### src/rtl/burrito.sv
// burrito: 32x32 register file feeding a combinational ALU with write-back.
// Ports: clk, rst_n, RegWrite, Addr_op1/op2/Destino, Operacion -> Dato1/2, Resultado, Zero.
module burrito #(
  parameter int DATA_W = 32,
  parameter int ADDR_W = 5
) (
  input  logic              clk,
  input  logic              rst_n,
  input  logic              RegWrite,
  input  logic [ADDR_W-1:0] Addr_op1,
  input  logic [ADDR_W-1:0] Addr_op2,
  input  logic [ADDR_W-1:0] Addr_Destino,
  input  logic [2:0]        Operacion,
  output logic [DATA_W-1:0] Dato1,
  output logic [DATA_W-1:0] Dato2,
  output logic [DATA_W-1:0] Resultado,
  output logic              Zero
);

  localparam int NREG = 1 << ADDR_W;

  logic [DATA_W-1:0] regs [NREG];
  logic              wr_en;
  logic              slt;

  assign wr_en = RegWrite && (Addr_Destino != '0);

  // Reset preloads each register with its own index.
  always_ff @(posedge clk or negedge rst_n) begin
    if (!rst_n) begin
      for (int i = 0; i < NREG; i++) begin
        regs[i] <= DATA_W'(i);
      end
    end else if (wr_en) begin
      regs[Addr_Destino] <= Resultado;
    end
  end

  // Register 0 is hard-wired to zero on the read side.
  assign Dato1 = (Addr_op1 == '0) ? '0 : regs[Addr_op1];
  assign Dato2 = (Addr_op2 == '0) ? '0 : regs[Addr_op2];

  assign slt = $signed(Dato1) < $signed(Dato2);

  always_comb begin
    Resultado = '0;
    case (Operacion)
      3'b000:  Resultado = Dato1 & Dato2;
      3'b001:  Resultado = Dato1 | Dato2;
      3'b010:  Resultado = Dato1 + Dato2;
      3'b110:  Resultado = Dato1 - Dato2;
      3'b111:  Resultado = {{(DATA_W-1){1'b0}}, slt};
      3'b100:  Resultado = ~(Dato1 | Dato2);
      default: Resultado = '0;
    endcase
  end

  assign Zero = (Resultado == '0);

endmodule

### config.mk
export PLATFORM = ihp-sg13g2
export DESIGN_NAME = burrito
export DESIGN_NICKNAME = d
export VERILOG_FILES = /design/src/rtl/burrito.sv
export SDC_FILE = /design/constraint.sdc
export NUM_CORES = 2
export LEC_CHECK = 0
export ABC_AREA = 1
export ABC_CLOCK_PERIOD_IN_PS = 4700
export BUFFER_PORTS_ARGS = -buffer_cell sg13g2_buf_2
export CORE_MARGIN = 24
export CORE_UTILIZATION = 40
export CTS_BUF_LIST = sg13g2_buf_16
export CTS_CLUSTER_SIZE = 8
export DETAILED_ROUTE_END_ITERATION = 8
export PLACE_DENSITY = 0.54
export SETUP_SLACK_MARGIN = 0.02
export SLEW_MARGIN = 20
export SYNTH_ARGS = -nofsm -noshare
export SYNTH_HDL_FRONTEND = slang
export SYNTH_SLANG_ARGS = --single-unit
### constraint.sdc
create_clock -name clk -period 4.7 [get_ports clk]
set_input_delay 0.47 -clock clk [delete_from_list [all_inputs] [get_ports clk]]
set_output_delay 0.47 -clock clk [all_outputs]
set_load 0.005 [all_outputs]
==> results.md <==
- Status: finished, violations left
- Failing checks: fanout limit, setup timing
- # H-tree levels: 5
- Maximum clock rate: 0.1862 GHz
- Root buffer cell: buf_16
- Port bufs: 117
- Final Worst Setup Slack: -0.6693 ns
- Final critical-path required period: 5.369 ns
- Most common cell in the synthesized netlist: a21oi_1
- Tap Count: 0
- Iter 0 DRT Violations: 4983
- Sw Share: 23.93%
- Initial antenna violation count: 3
- Die height: 574.4 um
- Slew Viols, Final: 0
- Maximum vdd drop: 7757 uV
- CP endpoint kind: primary output
- Top Registers: regs x992
- Vias in the first global route: 60.89k
- Fillers: 16.65k
- Syn Inst Count: 7773
- Slew headroom: 46.37%
- Max Buffers Root-to-Sink: 4
- Gr ovfl total: 0
- Switching pwr: 0.006838 W
- CP required: 4.23 ns
- Delay-heaviest family, CP: simple AND/OR/NAND/NOR gates
- Period utilization: 114.2%
- Die Wd: 574.4 um
- Max-fanout violation count: 1
- PD cells: 222.2 mW/mm^2
- Setup violations, final: 11
- Post-route ant nets: 0
- Clock share of power: 29.3%
- IO Count: 118
- 1st-pass router iterations: 5
- Inserted Clock Buffers: 173
- Worst Hold Class: reg -> reg
- Final Hold Fails: 0
- Largest net degree at the start of global routing: 17
- Avg WL per Cell: 38.37 um
- Top_reg_cell synth: dfrbpq_1
- Ranking of synthesized cells by area: dfrbpq_1 (44%), a21oi_1 (10%), o21ai_1 (9.7%)
- Post-synth top area cell: dfrbpq_1
- #FFs+latches synth: 992
- Sequential share of power: 52.6%
- Final wirelength: 355.2 mm
- Worst-skew pair later-pin latency: 0.44 ns
- Final Wtd Congestion: 0.5169
- Max reg flops: 992
- CP dominant cell by count: nand2_2
- LEAKAGE: 9834 nW
- Via/cell ratio: 6.833
- Post-Syn Nets: 7794
- Final Util: 46.86%
- Post-DP HPWL: 277.8 mm
- Total of warnings raised by yosys: 1
- Mean Syn Cell Area: 14.26 um^2
- Synthesized area: 0.1108 mm^2
- Starting Density: 40.39%
- Die area: 0.3299 mm^2
- Top reg by flops: regs
- Worst-path clk slew: 0.02 ns
- Register area share after synthesis: 43.85%
- Final #Nets: 9275
- Slew @ Worst Pin: 1.345 ns
- CP bufs+invs: 11
- Critical Path Max Stage Delay: 0.21 ns
- Routed via count: 63.25k
- Max-capacitance violation count: 0
- Slowest stage cell, crit path: o21ai_1
- Clock sinks: 992
- Worst Path Arrival: 4.90 ns
- Area of the multi-input gates: 0.04909 mm^2
- Skew final: 0.02556 ns
- Comb pwr share: 18.1%
- Internal power: 0.02173 W
- Core Region: 0.2744 mm^2
- Crit start category: input pin
- Std-Cell Rows: 138
- Synth cell count leaders: a21oi_1 (1218), o21ai_1 (1181), dfrbpq_1 (992), nand2_1 (924), inv_1 (727)
- RSZ-0062 raised after global routing: true
- Total power: 0.02858 W
- Netlist cell types: 35
- Share of Yosys cell area claimed by the top area cell type: 43.85%
- FF/Latch Area: 0.04862 mm^2
- # DRC: 0
- CTS tree: done
- Total GRT Usage: 13.49%
- Area delta synth->final: 16.03%
- Crit Path Category: in -> out
- First-pass GRT wire length: 503.2 mm
- CP max FO: 5
- Layout cell share with drive strength beyond 1: 10.44%
## layout make-up
class,instances,area share (%)
diodes,1,0.004233
clock buffers,177,6.243
inverters,742,3.245
multi-input cells,5283,38.18
flip-flops and latches,992,37.81
repair buffers,2062,14.53
## worst register-to-register path, delay by kind of cell (launching register included)
family	cells	stage delay [ns]
flops	1	0.16
compound gates	2	0.19
xor+xnor	1	0.18
buf+inv	9	1.00
simple gates	37	2.84
## power by group through the flow
stage	clock network, W	logic [W]	registers, W
floorplan	0	0.00313	0.0148
global placement	0	0.00471	0.0151
detailed placement	0	0.00477	0.0151
CTS	0.00831	0.00492	0.0150
global route	0.00864	0.00572	0.0152
finish	0.00836	0.00518	0.0150
## final timing paths
path	start	endpoint	slack, ns	cells past startpoint
min in group asynchronous	rst_n	regs[186]$_DFFE_PN0P_	0.49	2
worst min register to register	regs[19]$_DFFE_PN0P_	regs[19]$_DFFE_PN0P_	0.30	2
worst min-delay path	regs[19]$_DFFE_PN0P_	regs[19]$_DFFE_PN0P_	0.30	2
max in group asynchronous	rst_n	regs[19]$_DFFE_PN0P_	2.89	7
worst max-delay path	Addr_op1[0]	Zero	-0.67	53
worst max register to register	regs[449]$_DFFE_PN0P_	regs[219]$_DFFE_PN0P_	0.17	49
## per-layer routing
layer	share of wire (%)	global-route usage, %	routed length, um	vias up
Metal1	-	-	-	29964
Metal2	45	29.72	158300	30440
Metal4	6.7	0.9272	23840	70
Metal3	49	23.86	172400	2777
Metal5	0.17	0.003062	607	-
## repair_timing
action,CTS,global route
pin swaps,51,74
endpoints found under the setup margin,232,314
setup buffers,113,51
hold buffers,0,0
cloned,0,0
resized for setup,146,193
## through the flow
step | setup TNS, ns | setup WS, ns | hold slack, ns | instances | cell area, um^2
finish | -4.039 | -0.6693 | 0.3012 | 9257 | 128600
CTS | -2.955 | -0.5215 | 0.2418 | 9211 | 127200
global placement | -210.86 | -1.089 | 0.2922 | 8926 | 117600
detailed placement | -227.29 | -1.032 | 0.2929 | 8927 | 117600
floorplan | 0 | 0.1962 | 0.2814 | 7773 | 110800
global route | -30.70 | -0.9701 | 0.2762 | 9256 | 128600
## placed cells by master, fill, tap and decap left out, types with 28 or more instances in the layout
master and n:
a21o_1 65, a21oi_1 1207, a221oi_1 104, a22oi_1 93, buf_1 1559, buf_16 193, buf_2 294, buf_4 64
buf_8 129, dfrbpq_1 982, inv_1 716, mux2_1 213, nand2_1 880, nand2_2 182, nand2b_1 41, nand3_1 580
nand3b_1 28, nand4_1 31, nor2_1 543, o21ai_1 1181
## cells by family (layout without fill, tap and decap cells)
kind of cell,Yosys count,in the layout,synth area share (%)
XOR/XNOR,9,9,0.1179
AO/OA/AOI/OAI,2672,2672,22.80
multiplexers,213,213,3.487
AND/OR/NAND/NOR,2389,2389,17.56
other,0,1,0
buffers and inverters,1498,2981,12.19
flip-flops,992,992,43.85
Power figures use the tool's default switching activity.
